<file path="config.mk">
export PLATFORM = asap7
export DESIGN_NAME = pipe_shifter
export DESIGN_NICKNAME = d
export VERILOG_FILES = /design/src/rtl/pipe_shifter.sv
export SDC_FILE = /design/constraint.sdc
export NUM_CORES = 1
export LEC_CHECK = 0
export ABC_AREA = 1
export BUFFER_PORTS_ARGS = -buffer_cell BUFx3_ASAP7_75t_R
export CAP_MARGIN = 20
export CORE_MARGIN = 0.75
export CORE_UTILIZATION = 44
export CORNER = BC
export DETAILED_ROUTE_END_ITERATION = 6
export HOLD_SLACK_MARGIN = 2.0
export PLACE_DENSITY = 0.65
export SYNTH_ARGS = -nofsm -noshare
export SYNTH_HDL_FRONTEND = slang
export SYNTH_SLANG_ARGS = --single-unit
</file>
<file path="constraint.sdc">
# times in ps, capacitances in fF
create_clock -name clock -period 401 [get_ports clock]
set_input_delay 40.1 -clock clock [delete_from_list [all_inputs] [get_ports clock]]
set_output_delay 40.1 -clock clock [all_outputs]
set_load 10 [all_outputs]
</file>
<file path="src/rtl/pipe_shifter.sv">
// pipe_shifter: pipelined barrel shifter (SLL/SRL/SRA/ROL) with one log-shift stage per register.
// Define PIPE_SHIFTER_FLAGS_EN to add the registered out_zero/out_carry result flags.
module pipe_shifter #(
    parameter int WIDTH = 32,
    parameter int TAG_W = 4,
    localparam int SHAMT_W = $clog2(WIDTH)
) (
    input  logic               clock,
    input  logic               reset,
    input  logic               in_valid,
    output logic               in_ready,
    input  logic [WIDTH-1:0]   in_data,
    input  logic [SHAMT_W-1:0] in_shamt,
    input  logic [1:0]         in_op,
    input  logic [TAG_W-1:0]   in_tag,
    output logic               out_valid,
    input  logic               out_ready,
    output logic [WIDTH-1:0]   out_data,
`ifdef PIPE_SHIFTER_FLAGS_EN
    output logic               out_zero,
    output logic               out_carry,
`endif
    output logic [TAG_W-1:0]   out_tag
);
    localparam logic [1:0] OP_SLL = 2'b00;
    localparam logic [1:0] OP_SRL = 2'b01;
    localparam logic [1:0] OP_SRA = 2'b10;

    function automatic logic [WIDTH-1:0] step(input logic [WIDTH-1:0] d, input logic [1:0] op,
                                              input logic sgn, input int s);
        logic [WIDTH-1:0] fill;
        fill = sgn ? ~({WIDTH{1'b1}} >> s) : '0;
        return op == OP_SLL ? d << s :
               op == OP_SRL ? d >> s :
               op == OP_SRA ? (d >> s) | fill :
                              (d << s) | (d >> (WIDTH - s));
    endfunction

    logic [SHAMT_W-1:0]              v_q, sv;
    logic [SHAMT_W-1:0][WIDTH-1:0]   d_q, sd, nd;
    logic [SHAMT_W-1:0][1:0]         op_q, sop;
    logic [SHAMT_W-1:0][SHAMT_W-1:0] sh_q, ssh;
    logic [SHAMT_W-1:0][TAG_W-1:0]   tag_q, stag;
    logic [SHAMT_W-1:0]              sgn_q, ssgn;
    logic                            stall;
    logic                            unused;

`ifdef PIPE_SHIFTER_FLAGS_EN
    localparam logic [WIDTH-1:0] ONE = WIDTH'(1);

    // Last bit to leave the word in this stage; later shifting stages overwrite it.
    function automatic logic carry_step(input logic [WIDTH-1:0] d, input logic r0,
                                        input logic [1:0] op, input int s);
        return op == OP_SLL ? |(d & (ONE << (WIDTH - s))) :
               op == OP_SRL || op == OP_SRA ? |(d & (ONE << (s - 1))) : r0;
    endfunction

    logic [SHAMT_W-1:0] cy_q, scy, ncy;
    logic               zero_q;
`endif

    assign stall    = v_q[SHAMT_W-1] && !out_ready;
    assign in_ready = !stall;
    assign unused   = ^{op_q[SHAMT_W-1], sh_q[SHAMT_W-1], sgn_q[SHAMT_W-1]};

    always_comb begin
        sv[0]   = in_valid;
        sd[0]   = in_data;
        sop[0]  = in_op;
        ssh[0]  = in_shamt;
        stag[0] = in_tag;
        ssgn[0] = in_data[WIDTH-1];
`ifdef PIPE_SHIFTER_FLAGS_EN
        scy[0]  = 1'b0;
`endif
        for (int k = 1; k < SHAMT_W; k++) begin
            sv[k]   = v_q[k-1];
            sd[k]   = d_q[k-1];
            sop[k]  = op_q[k-1];
            ssh[k]  = sh_q[k-1];
            stag[k] = tag_q[k-1];
            ssgn[k] = sgn_q[k-1];
`ifdef PIPE_SHIFTER_FLAGS_EN
            scy[k]  = cy_q[k-1];
`endif
        end
        for (int k = 0; k < SHAMT_W; k++) begin
            nd[k]  = ssh[k][k] ? step(sd[k], sop[k], ssgn[k], 1 << k) : sd[k];
`ifdef PIPE_SHIFTER_FLAGS_EN
            ncy[k] = ssh[k][k] ? carry_step(sd[k], nd[k][0], sop[k], 1 << k) : scy[k];
`endif
        end
    end

    // A stall freezes every stage; bubbles travel with the pipe rather than collapsing.
    always_ff @(posedge clock or posedge reset) begin
        if (reset) begin
            v_q    <= '0;
            d_q    <= '0;
            op_q   <= '0;
            sh_q   <= '0;
            tag_q  <= '0;
            sgn_q  <= '0;
`ifdef PIPE_SHIFTER_FLAGS_EN
            cy_q   <= '0;
            zero_q <= 1'b0;
`endif
        end else if (!stall) begin
            v_q    <= sv;
            d_q    <= nd;
            op_q   <= sop;
            sh_q   <= ssh;
            tag_q  <= stag;
            sgn_q  <= ssgn;
`ifdef PIPE_SHIFTER_FLAGS_EN
            cy_q   <= ncy;
            zero_q <= ~|nd[SHAMT_W-1];
`endif
        end
    end

    assign out_valid = v_q[SHAMT_W-1];
    assign out_data  = d_q[SHAMT_W-1];
    assign out_tag   = tag_q[SHAMT_W-1];
`ifdef PIPE_SHIFTER_FLAGS_EN
    assign out_carry = cy_q[SHAMT_W-1];
    assign out_zero  = zero_q;
`endif
endmodule
</file>
==> results of run 1 <==
[cell families (layout without fill, tap and decap cells)]
group / after synthesis / in the layout / synth area share, %
AOI/OAI and AO/OA: 519 / 519 / 28.91
and+or+nand+nor: 468 / 468 / 21.52
xor gates and xnor gates: 8 / 8 / 0.6663
DFF: 207 / 207 / 40.75
buffers and inverters: 229 / 323 / 8.131
other: 1 / 207 / 0.02271
[power by group through the flow]
stage	clock [uW]	combinational [uW]	sequential, uW
floorplan	0	2590	1670
global placement	0	2640	1800
detailed placement	0	2660	1800
CTS	657	2710	1790
global route	684	2840	1820
finish	648	2720	1790
[metrics by stage]
step,cells,area (sq um),util [%]
2_1_floorplan,1638,201.6,-
3_3_place_gp,1754,203.6,46.85
3_5_place_dp,1754,203.6,46.85
4_1_cts,1886,216.3,49.78
5_1_grt,1886,216.3,49.78
6_report,1886,216.3,49.78
[layout make-up]
class | instances | area share, %
inverter | 90 | 1.854
multi-input combinational | 995 | 45.50
clock buffer | 41 | 2.818
tap | 154 | 2.076
timing repair buffer | 192 | 7.287
tie | 207 | 4.186
sequential | 207 | 36.28
[worst register-to-register path, stage by stage (launching register included)]
cell	delay [ps]
DFFASRHQNx1	48
NOR2x2	31
BUFx6f	34
NOR2x1	116
AOI22x1	16
OAI21x1	11
BUFx2	17
[repair_timing]
action                    in CTS  in global routing
hold buffers                  91                  0
setup buffers                  0                  0
resized for setup              0                  0
hold endpoints to repair      94                  0
[cells in the final DEF (no fill, tap or decap), drive strengths merged]
cell / Yosys / final
AOI21: 128 / 128
NOR2: 195 / 195
OAI21: 152 / 152
OR3: 17 / 17
OA21: 77 / 77
NAND2: 90 / 90
XOR2: 4 / 4
AND3: 1 / 1
AND2: 83 / 83
XNOR2: 4 / 4
OR2: 82 / 82
BUF: 139 / 233
TIEHI: 1 / 207
INV: 90 / 90
AOI22: 17 / 17
DFFASRHQN: 207 / 207
AO21: 145 / 145
[state kept, by name, indices dropped and copies added, names as in the netlist]
register / count
sgn_q: 4
out_tag: 4
stag: 16
v_q: 5
op_q: 8
d_q: 128
sh_q: 10
out_data: 32
[path summary, 6_finish.rpt]
check                           from          to  depth (start not counted)
max in group asynchronous      reset     d_q[32]                          5
hold / removal             out_ready  out_tag[1]                          3
min in group asynchronous      reset    sh_q[13]                          4
hold reg to reg             stag[14]    stag[18]                          1
setup reg to reg              v_q[4]     d_q[31]                          6
setup / recovery              v_q[4]    in_ready                          3
[metal layers]
layer / track usage [%] / up-vias / part of all wire, %
M1: - / 4997 / -
M2: 21.56 / 7140 / 40
M6: 0 / 0 / 0
M5: 1.338 / 0 / 2.0
M7: 0 / - / 0
M4: 1.513 / 77 / 5.5
M3: 19.55 / 468 / 52
==> impl_results.md, run 1 <==
* Ant. Diodes at 0
* Post-layout min period at 296.1 ps
* CTS tree: built
* Main synth FF type: DFFASRHQNx1
* CTS H-tree depth at 1
* Clock power frac at 12.6%
* Final setup violation count at 0
* LEAKAGE at 0.1044 uW
* Worst hold path class: in2reg
* Multi-input gate area at 98.40 sq um
* GPL Wtd Cong at 0.5518
* Port bufs at 84
* Area growth from synthesis to layout at 12.31%
* Max Clk Rate at 3377 MHz
* WP buf/inv at 2
* Net Sw Frac at 44.94%
* Crit path launch type: flip-flop
* Post-synthesis cell count at 1,432
* Largest area contributor in the netlist: DFFASRHQNx1
* M3 WL post-DR at 1956 um
* Max-slew violations at 0
* Final Hold Fails at 0
* Logic pwr share at 52.8%
* Total power at 5161 uW
* Pwr/cell area at 23,860 nW/um^2
* Latest clock arrival within the worst-skew pair at 74 ps
* Sequential area share after synthesis at 40.75%
* Slew margin rel. at 17.03%
* Maximum number of pins on one net before global-route repair at 119
* NetSw at 2319 uW
* CTS max path bufs at 3
* Place WS at 152.3 ps
* Avg WL per Cell at 1.993 um
* Final TNS setup at 0 ps
* Status: complete, no violations
* Final worst slack at 104.9 ps
* Routed Antenna Nets at 0
* Reg area at 78.47 sq um
* Remaining DRCs at 0
* Total Routed Length at 3758 um
* CP delay by family, top: buffers and inverters
* RSZ-0062 raised after global routing: false
* Die Y at 22.42 um
* Mean number of vias per cell at 6.724
* GRT Util Overall at 9.061%
* CP peak stage delay at 61 ps
* Max VDD drop at 7032 uV
* Pre-antenna DRT Iters at 4
* Final period utilization at 73.85%
* Worst Path Max Fanout at 68
* CP Cell Sequence: NOR2x2, INVx3, BUFx3
* DR iter-0 viols at 214
* Yosys reg bits at 207
* Data required, critical path at 361 ps
* Total gr overflow at 0
* Row cnt at 77
* First-pass GRT wire length at 6104 um
* Critical path class: reg2out
* CP endpoint kind: output pin
* Die W at 22.42 um
* Hpwl dp at 2617 um
* Internal power at 2842 uW
* CP max stage cell: INVx3
* Initial Util at 44.32%
* R2R setup slack at 114 ps
* CTS Buf Count at 25
* Via count at 12,680
* Max_cap viols at 0
* Share of cells above drive strength 1 at 28.06%
* Worst EP arrival at 256 ps
* Syn_area_per_cell at 0.1345 sq um
* Top-count cell post-synth: DFFASRHQNx1
* Synth Warn # at 1
* Worst Skew at 4.735 ps
* Top cells by count, synth: DFFASRHQNx1, NOR2x1, OAI21x1, AO21x1, AOI21x1
* Reg power frac at 34.7%
* CORE AREA at 434.5 sq um
* Die area at 502.7 sq um
* M2 Wirelength at 1519 um
* Largest cells by area after synthesis: DFFASRHQNx1, OAI21x1, NOR2x1
* Yosys top cell area share at 40.75%
* Hold_ws at 6.246 ps
* Yosys cell types at 25
* Clock transition at path regs at 12 ps
* Sink Count at 207
* # nets final at 1,765
* I/O pin count at 85
* Async SR Flop Fraction at 100.0%
* Filler cells at 2,326
* Vias in the first global route at 11,850
* Clock Root Buffer: BUFx4
* Least-Margin Pin Slew at 265.5 ps
* WL M4 at 206 um
* Synthesized area at 192.6 sq um
Power figures use the tool's default switching activity.
==> run 2: changes to the inputs <==
--- a/config.mk
+++ b/config.mk
@@ -5,7 +5,7 @@
 export SDC_FILE = /design/constraint.sdc
 export NUM_CORES = 1
 export LEC_CHECK = 0
-export ABC_AREA = 1
+export ABC_AREA = 0
 export BUFFER_PORTS_ARGS = -buffer_cell BUFx3_ASAP7_75t_R
 export CAP_MARGIN = 20
 export CORE_MARGIN = 0.75
@@ -13,7 +13,6 @@
 export CORNER = BC
 export DETAILED_ROUTE_END_ITERATION = 6
 export HOLD_SLACK_MARGIN = 2.0
-export PLACE_DENSITY = 0.65
 export SYNTH_ARGS = -nofsm -noshare
 export SYNTH_HDL_FRONTEND = slang
 export SYNTH_SLANG_ARGS = --single-unit
==> constraint.sdc (replaced) <==
# times in ps, capacitances in fF
create_clock -name clock -period 310 [get_ports clock]
set_input_delay 31 -clock clock [delete_from_list [all_inputs] [get_ports clock]]
set_output_delay 31 -clock clock [all_outputs]
set_load 10 [all_outputs]
==> run 2 against run 1 <==
Net effect: final cell count fell by 5.6%; register-to-register slack lost 70 ps; global-route usage is 0.73 points higher; clock-buffer cell count grew 4; clock power rose by 46%; sequential share of layout area grew 0.72 points; routed wire length grew 4.4%; critical path type unchanged; largest power group unchanged.
==> impl_results.md, run 2 <==
* Status: complete, no violations (unchanged)
* Least-Margin Pin Slew at 177.3 ps (was 265.5 ps)
* CTS H-tree depth at 1 (unchanged)
* Yosys cell types at 32 (was 25)
* Final period utilization at 87.79%
* Latest clock arrival within the worst-skew pair at 74 ps (about the same)
* CORE AREA at 411.2 sq um (was 434.5 sq um)
* CP endpoint kind: output pin (unchanged)
* Data required, critical path at 279 ps (was 361 ps)
* Share of cells above drive strength 1 at 43.37% (was 28.06%)
* Place WS at 88.55 ps (was 152.3 ps)
* Pwr/cell area at 32,940 nW/um^2 (was 23,860 nW/um^2)
* Mean number of vias per cell at 7.188 (was 6.724)
* CTS Buf Count at 25 (unchanged)
* Die area at 477.6 sq um (was 502.7 sq um)
* Hpwl dp at 2672 um (was 2617 um)
* Crit path launch type: flip-flop (unchanged)
* Final Hold Fails at 0 (unchanged)
* Reg area at 78.47 sq um (unchanged)
* I/O pin count at 85 (unchanged)
* CP Cell Sequence: BUFx3, NOR2x2, INVx5, BUFx3 (was NOR2x2, INVx3, BUFx3)
* First-pass GRT wire length at 6198 um (was 6104 um)
* CP peak stage delay at 39 ps (was 61 ps)
* Most used cell, CP: BUFx3
* Worst Path Max Fanout at 41 (was 68)
* Largest cells by area after synthesis: DFFASRHQNx1, AND2x2, OA21x2 (was DFFASRHQNx1, OAI21x1, NOR2x1)
* Ant. Diodes at 0 (unchanged)
* Slew margin rel. at 44.61% (was 17.03%)
* Commonest non-fill, non-tap cells in the layout: DFFASRHQNx1, TIEHIx1, AND2x2, BUFx2, OA21x2 (was DFFASRHQNx1, TIEHIx1, NOR2x1, OAI21x1, AO21x1)
* Clock Root Buffer: BUFx4 (unchanged)
* Area growth from synthesis to layout at 16.33% (was 12.31%)
* Vias in the first global route at 11,770 (was 11,850)
* Placement Cell Area at 194.4 sq um (was 203.6 sq um)
* Yosys reg bits at 207 (unchanged)
* Max VDD drop at 7987 uV (was 7032 uV)
* Maximum number of pins on one net before global-route repair at 80 (was 119)
* Die W at 21.85 um (was 22.42 um)
* Via count at 12,800 (was 12,680)
* Max Clk Rate at 3675 MHz
* Total Routed Length at 3923 um (was 3758 um)
* GRT Util Overall at 9.796% (was 9.061%)
* # nets final at 1,658 (was 1,765)
* Max-slew violations at 0 (unchanged)
* Multi-input gate area at 88.47 sq um (was 98.40 sq um)
* DR iter-0 viols at 263 (was 214)
* Critical path class: reg2out (unchanged)
* Worst r2r src: v_q[4] (unchanged)
* LEAKAGE at 0.1060 uW (was 0.1044 uW)
* Max_cap viols at 0 (unchanged)
* Routed Antenna Nets at 0 (unchanged)
* RSZ-0062 raised after global routing: false (unchanged)
* Cell area after layout at 212.1 sq um (was 216.3 sq um)
* CP delay by family, top: buffers and inverters (unchanged)
* CTS tree: built (unchanged)
* Filler cells at 2,243 (was 2,326)
* Final core utilization at 51.58% (was 49.78%)
* Sink Count at 207 (unchanged)
* Post-layout min period at 272.1 ps
* Async SR Flop Fraction at 100.0% (unchanged)
* Final worst slack at 37.86 ps (was 104.9 ps)
* Avg WL per Cell at 2.204 um (was 1.993 um)
* Hold depth at 6 (was 3)
* Largest Register: d_q (unchanged)
* CTS max path bufs at 3 (unchanged)
* Setup bufs post-CTS at 0 (unchanged)
* Worst Skew at 5.218 ps (was 4.735 ps)
* Worst Reg2Reg Path Length in Cells at 6 (unchanged)
* Top-count cell post-synth: DFFASRHQNx1 (unchanged)
* Main synth FF type: DFFASRHQNx1 (unchanged)
* Synthesized area at 182.3 sq um (was 192.6 sq um)
* Final TNS setup at 0 ps (unchanged)
* Clock transition at path regs at 12 ps (about the same)
* Sequential area share after synthesis at 43.05% (was 40.75%)
* Largest area contributor in the netlist: DFFASRHQNx1 (unchanged)
* R2R setup slack at 44 ps (was 114 ps)
* Initial Util at 44.34% (was 44.32%)
* Die Y at 21.85 um (was 22.42 um)
* Top cells by count, synth: DFFASRHQNx1, AND2x2, OA21x2, BUFx2, AO21x1 (was DFFASRHQNx1, NOR2x1, OAI21x1, AO21x1, AOI21x1)
* Max reg flops at 128 (unchanged)
* Syn_area_per_cell at 0.1439 sq um (was 0.1345 sq um)
* Yosys top cell area share at 43.05% (was 40.75%)
* Worst EP arrival at 241 ps (was 256 ps)
* Row cnt at 75 (was 77)
* Worst hold path class: in2reg (unchanged)
* Post-synthesis cell count at 1,267 (was 1,432)
* Synth Warn # at 1 (unchanged)
* Start point of the worst min-delay path: in_data[17] (was out_ready)
* Port bufs at 84 (unchanged)
* CP max stage cell: DFFASRHQNx1 (was INVx3)
* Total gr overflow at 0 (unchanged)
* GPL Wtd Cong at 0.5600 (was 0.5518)
* FF-to-FF End: d_q[114] (was d_q[31])
* Hold endpoint: d_q[17] (was out_tag[1])
* Final setup violation count at 0 (unchanged)
* Pre-antenna DRT Iters at 4 (unchanged)
* WP buf/inv at 3 (was 2)
* Remaining DRCs at 0 (unchanged)
run 2: cell count changes after synthesis, moves of 67 or more:
cell / previous run / this run
NOR2x1: 194 / 10
OAI21x1: 152 / 3
AOI21x1: 128 / 37
AND2x2: 83 / 173
OAI22x1: 0 / 74
OA21x2: 77 / 144
run 2: worst max-delay path by stage:
stage	cells past startpoint	endpoint	from
after floorplan	1	d_q[0]	reset
after global placement	6	d_q[114]	v_q[4]
after detailed placement	6	d_q[114]	v_q[4]
after CTS	4	in_ready	v_q[4]
after global routing	4	in_ready	v_q[4]
final	4	in_ready	v_q[4]
run 2: final cells by class:
type	instances	area share, %
Multi-Input combinational cell	835	41.72
Sequential cell	207	37.00
Timing Repair Buffer	251	9.797
Tie cell	207	4.270
Clock buffer	45	3.328
Tap cell	150	2.063
Inverter	84	1.788
Clock inverter	1	0.03438
run 2: stage by stage:
stage / power (uW) / hold slack, ps / std cells
after global placement: 5939 / 36.30 / 1589
after global routing: 7213 / 4.164 / 1780
after detailed placement: 5960 / 36.51 / 1589
after floorplan: 5620 / 33.92 / 1473
after CTS: 6987 / 2.458 / 1780
final: 6986 / 8.107 / 1780
run 2: metal layers:
metal	part of all wire (%)	vias up	wire length, um	GRT usage, %
M2	39	7326	1529	22.72
M4	4.9	87	192	1.166
M7	0	-	0	0
M1	-	4890	-	-
M3	54	492	2113	21.69
M5	2.2	0	87	1.841
M6	0	0	0	0
run 2: worst register-to-register path, stage delays in order, from the launching register on:
cell and delay, ps:
DFFASRHQNx1 39, BUFx3 25, NOR2x2 21, INVx5 26
BUFx24 50, OA21x2 76, AOI22x1 10
run 2: kinds of logic after synthesis:
group | share of synthesized area, %
AOI/OAI and AO/OA | 31.76
xor gates and xnor gates | 0.6398
buffers and inverters | 8.398
DFF | 43.05
other | 0.02399
and+or+nand+nor | 16.13
run 2: timing repair:
action	4_1_cts	5_1_grt
gates resized for setup	0	0
hold endpoints to repair	104	0
hold buffers	145	0
run 2: power by group:
part | total (uW) | leakage [uW] | internal, uW | switching, uW
Sequential | 2350 | 0.0247 | 1710 | 641
Clock | 945 | 0.00606 | 575 | 370
Combinational | 3690 | 0.0752 | 1900 | 1790
Total | 6990 | 0.106 | 4190 | 2800
==> run 3: changes to the inputs <==
--- a/config.mk
+++ b/config.mk
@@ -6,6 +6,7 @@
 export NUM_CORES = 1
 export LEC_CHECK = 0
 export ABC_AREA = 0
+export ABC_CLOCK_PERIOD_IN_PS = 300
 export BUFFER_PORTS_ARGS = -buffer_cell BUFx3_ASAP7_75t_R
 export CAP_MARGIN = 20
 export CORE_MARGIN = 0.75
==> constraint.sdc (replaced) <==
# times in ps, capacitances in fF
create_clock -name clock -period 300 [get_ports clock]
set_input_delay 30 -clock clock [delete_from_list [all_inputs] [get_ports clock]]
set_output_delay 30 -clock clock [all_outputs]
set_load 10 [all_outputs]
==> run 3 against run 2 <==
Net effect: combinational power rose by 3%; via count fell by 0.72%; first-iteration DRC count fell by 5.3%; register-to-register slack improved by 3 ps; critical endpoint unchanged; largest power group unchanged; highest routed layer unchanged.
==> impl_results.md, run 3 (synthesis results as in run 2) <==
* Status: complete, no violations (unchanged)
* GR Layer Usage M2 at 22.75% (was 22.72%)
* Via count at 12,700 (was 12,800)
* CP Cell Sequence: NOR2x2, CKINVDCx8, BUFx3 (was BUFx3, NOR2x2, INVx5, BUFx3)
* Avg WL per Cell at 2.186 um (was 2.204 um)
* Worst Path Max Fanout at 66 (was 41)
* Routed Antenna Nets at 0 (unchanged)
* Worst Skew at 6.464 ps (was 5.218 ps)
* M3 WL post-DR at 2083 um (was 2113 um)
* CP endpoint kind: output pin (unchanged)
* M3 Track Usage GR at 21.68% (was 21.69%)
* Final period utilization at 93.29%
* Critical path class: reg2out (unchanged)
* Cell area after layout at 214.3 sq um (was 212.1 sq um)
* M2 Wirelength at 1540 um (was 1529 um)
* Max-slew violations at 0 (unchanged)
* CTS tree: built (unchanged)
* Row cnt at 75 (unchanged)
* Worst EP arrival at 250 ps (was 241 ps)
* Gr busiest metal: M2 (unchanged)
* CTS max path bufs at 3 (unchanged)
* Pre-antenna DRT Iters at 5 (was 4)
* I/O pin count at 85 (unchanged)
* CP delay by family, top: buffers and inverters (unchanged)
* Vias in the first global route at 11,880 (was 11,770)
* Max VDD drop at 9157 uV (was 7987 uV)
* Max_cap viols at 0 (unchanged)
* Final Hold Fails at 0 (unchanged)
* Hpwl dp at 2714 um (was 2672 um)
* Ant. Diodes at 0 (unchanged)
* Pwr/cell area at 34,250 nW/um^2 (was 32,940 nW/um^2)
* Crit path launch type: flip-flop (unchanged)
* Worst hold path class: in2reg (unchanged)
* Non-filler cells, final at 1,789 (was 1,780)
* Hold_ws at 6.524 ps (was 8.107 ps)
* # nets final at 1,666 (was 1,658)
* CP peak stage delay at 48 ps (was 39 ps)
* Largest Register: d_q (unchanged)
* Commonest non-fill, non-tap cells in the layout: DFFASRHQNx1, TIEHIx1, AND2x2, BUFx2, OA21x2 (unchanged)
* Area growth from synthesis to layout at 17.55% (was 16.33%)
* Slew margin rel. at 40.60% (was 44.61%)
* Port bufs at 84 (unchanged)
* Die area at 477.6 sq um (unchanged)
* Final TNS setup at 0 ps (unchanged)
* RSZ-0062 raised after global routing: false (unchanged)
* Share of cells above drive strength 1 at 43.69% (was 43.37%)
* Clock transition at path regs at 12 ps (about the same)
* GPL Wtd Cong at 0.5582 (was 0.5600)
* Final worst slack at 20.12 ps (was 37.86 ps)
* Data required, critical path at 270 ps (was 279 ps)
* Max reg flops at 128 (unchanged)
* Sink Count at 207 (unchanged)
* Least-Margin Pin Slew at 190.1 ps (was 177.3 ps)
* Placement Cell Area at 195.2 sq um (was 194.4 sq um)
* Post-Place Cells at 1,595 (was 1,589)
* Grt M4 use at 1.328% (was 1.166%)
* Mean number of vias per cell at 7.101 (was 7.188)
* Total gr overflow at 0 (unchanged)
* First-pass GRT wire length at 6230 um (was 6198 um)
* Remaining DRCs at 0 (unchanged)
* Place WS at 53.38 ps (was 88.55 ps)
* Die W at 21.85 um (unchanged)
* CTS H-tree depth at 1 (unchanged)
* WP buf/inv at 2 (was 3)
* Initial Util at 44.34% (unchanged)
* Maximum number of pins on one net before global-route repair at 72 (was 80)
* GRT Util Overall at 9.846% (was 9.796%)
* WL M4 at 189 um (was 192 um)
* LEAKAGE at 0.1081 uW (was 0.1060 uW)
* Clock Root Buffer: BUFx4 (unchanged)
* DR iter-0 viols at 249 (was 263)
* Total Routed Length at 3911 um (was 3923 um)
* CTS Buf Count at 26 (was 25)
* Max Clk Rate at 3573 MHz
* Latest clock arrival within the worst-skew pair at 75 ps (was 74 ps)
* CORE AREA at 411.2 sq um (unchanged)
* Die Y at 21.85 um (unchanged)
* CP max stage cell: DFFASRHQNx1 (unchanged)
* Final setup violation count at 0 (unchanged)
* Post-layout min period at 279.9 ps
[run 3: what timing repair did]
action | 4_1_cts | 5_1_grt
hold endpoints to repair | 120 | 2
hold buffers | 144 | 2
resized for setup | 0 | 2
setup endpoints to repair | 0 | 1
setup buffers | 0 | 0
[run 3: worst paths after layout]
kind	to	cells after the start	slack [ps]	start
max	in_ready	3	20	v_q[4]
min	d_q[10]	6	7	in_data[10]
max reg2reg	d_q[15]	5	48	v_q[4]
min reg2reg	v_q[4]	1	33	v_q[3]
max in group asynchronous	d_q[10]	6	213	reset
min in group asynchronous	out_data[25]	5	8	reset
[run 3: cell type report]
class                   count  area [sq um]
fillers                  2185         196.9
tie cells                 207         9.054
well taps                 150         4.374
inverters                  84         4.010
clock inverters             1       0.07290
flip-flops and latches    207         78.47
multi-input cells         835         88.47
repair buffers            258         21.67
clock buffers              47         8.165
[run 3: stage by stage]
stage,utilization [%],total power (uW)
after floorplan,-,5807
after global placement,47.47,6154
after detailed placement,47.47,6177
after CTS,52.03,7352
after global routing,52.12,7584
final,52.12,7339
[run 3: per-layer routing]
| metal | share of wire (%) | vias up |
|---|---|---|
| M7 | 0 | - |
| M6 | 0 | 0 |
| M5 | 2.5 | 0 |
| M4 | 4.8 | 95 |
| M3 | 53 | 455 |
| M2 | 39 | 7245 |
| M1 | - | 4908 |
[run 3: worst min-delay path, delay by kind of cell]
family,cells,cell delay (ps)
buffers and inverters,4,40
AO/OA/AOI/OAI,2,21
[run 3: report_power, final]
group / total (uW) / internal, uW / switching [uW]
combinational: 3810 / 1960 / 1840
clock: 1100 / 711 / 389
sequential: 2430 / 1770 / 662
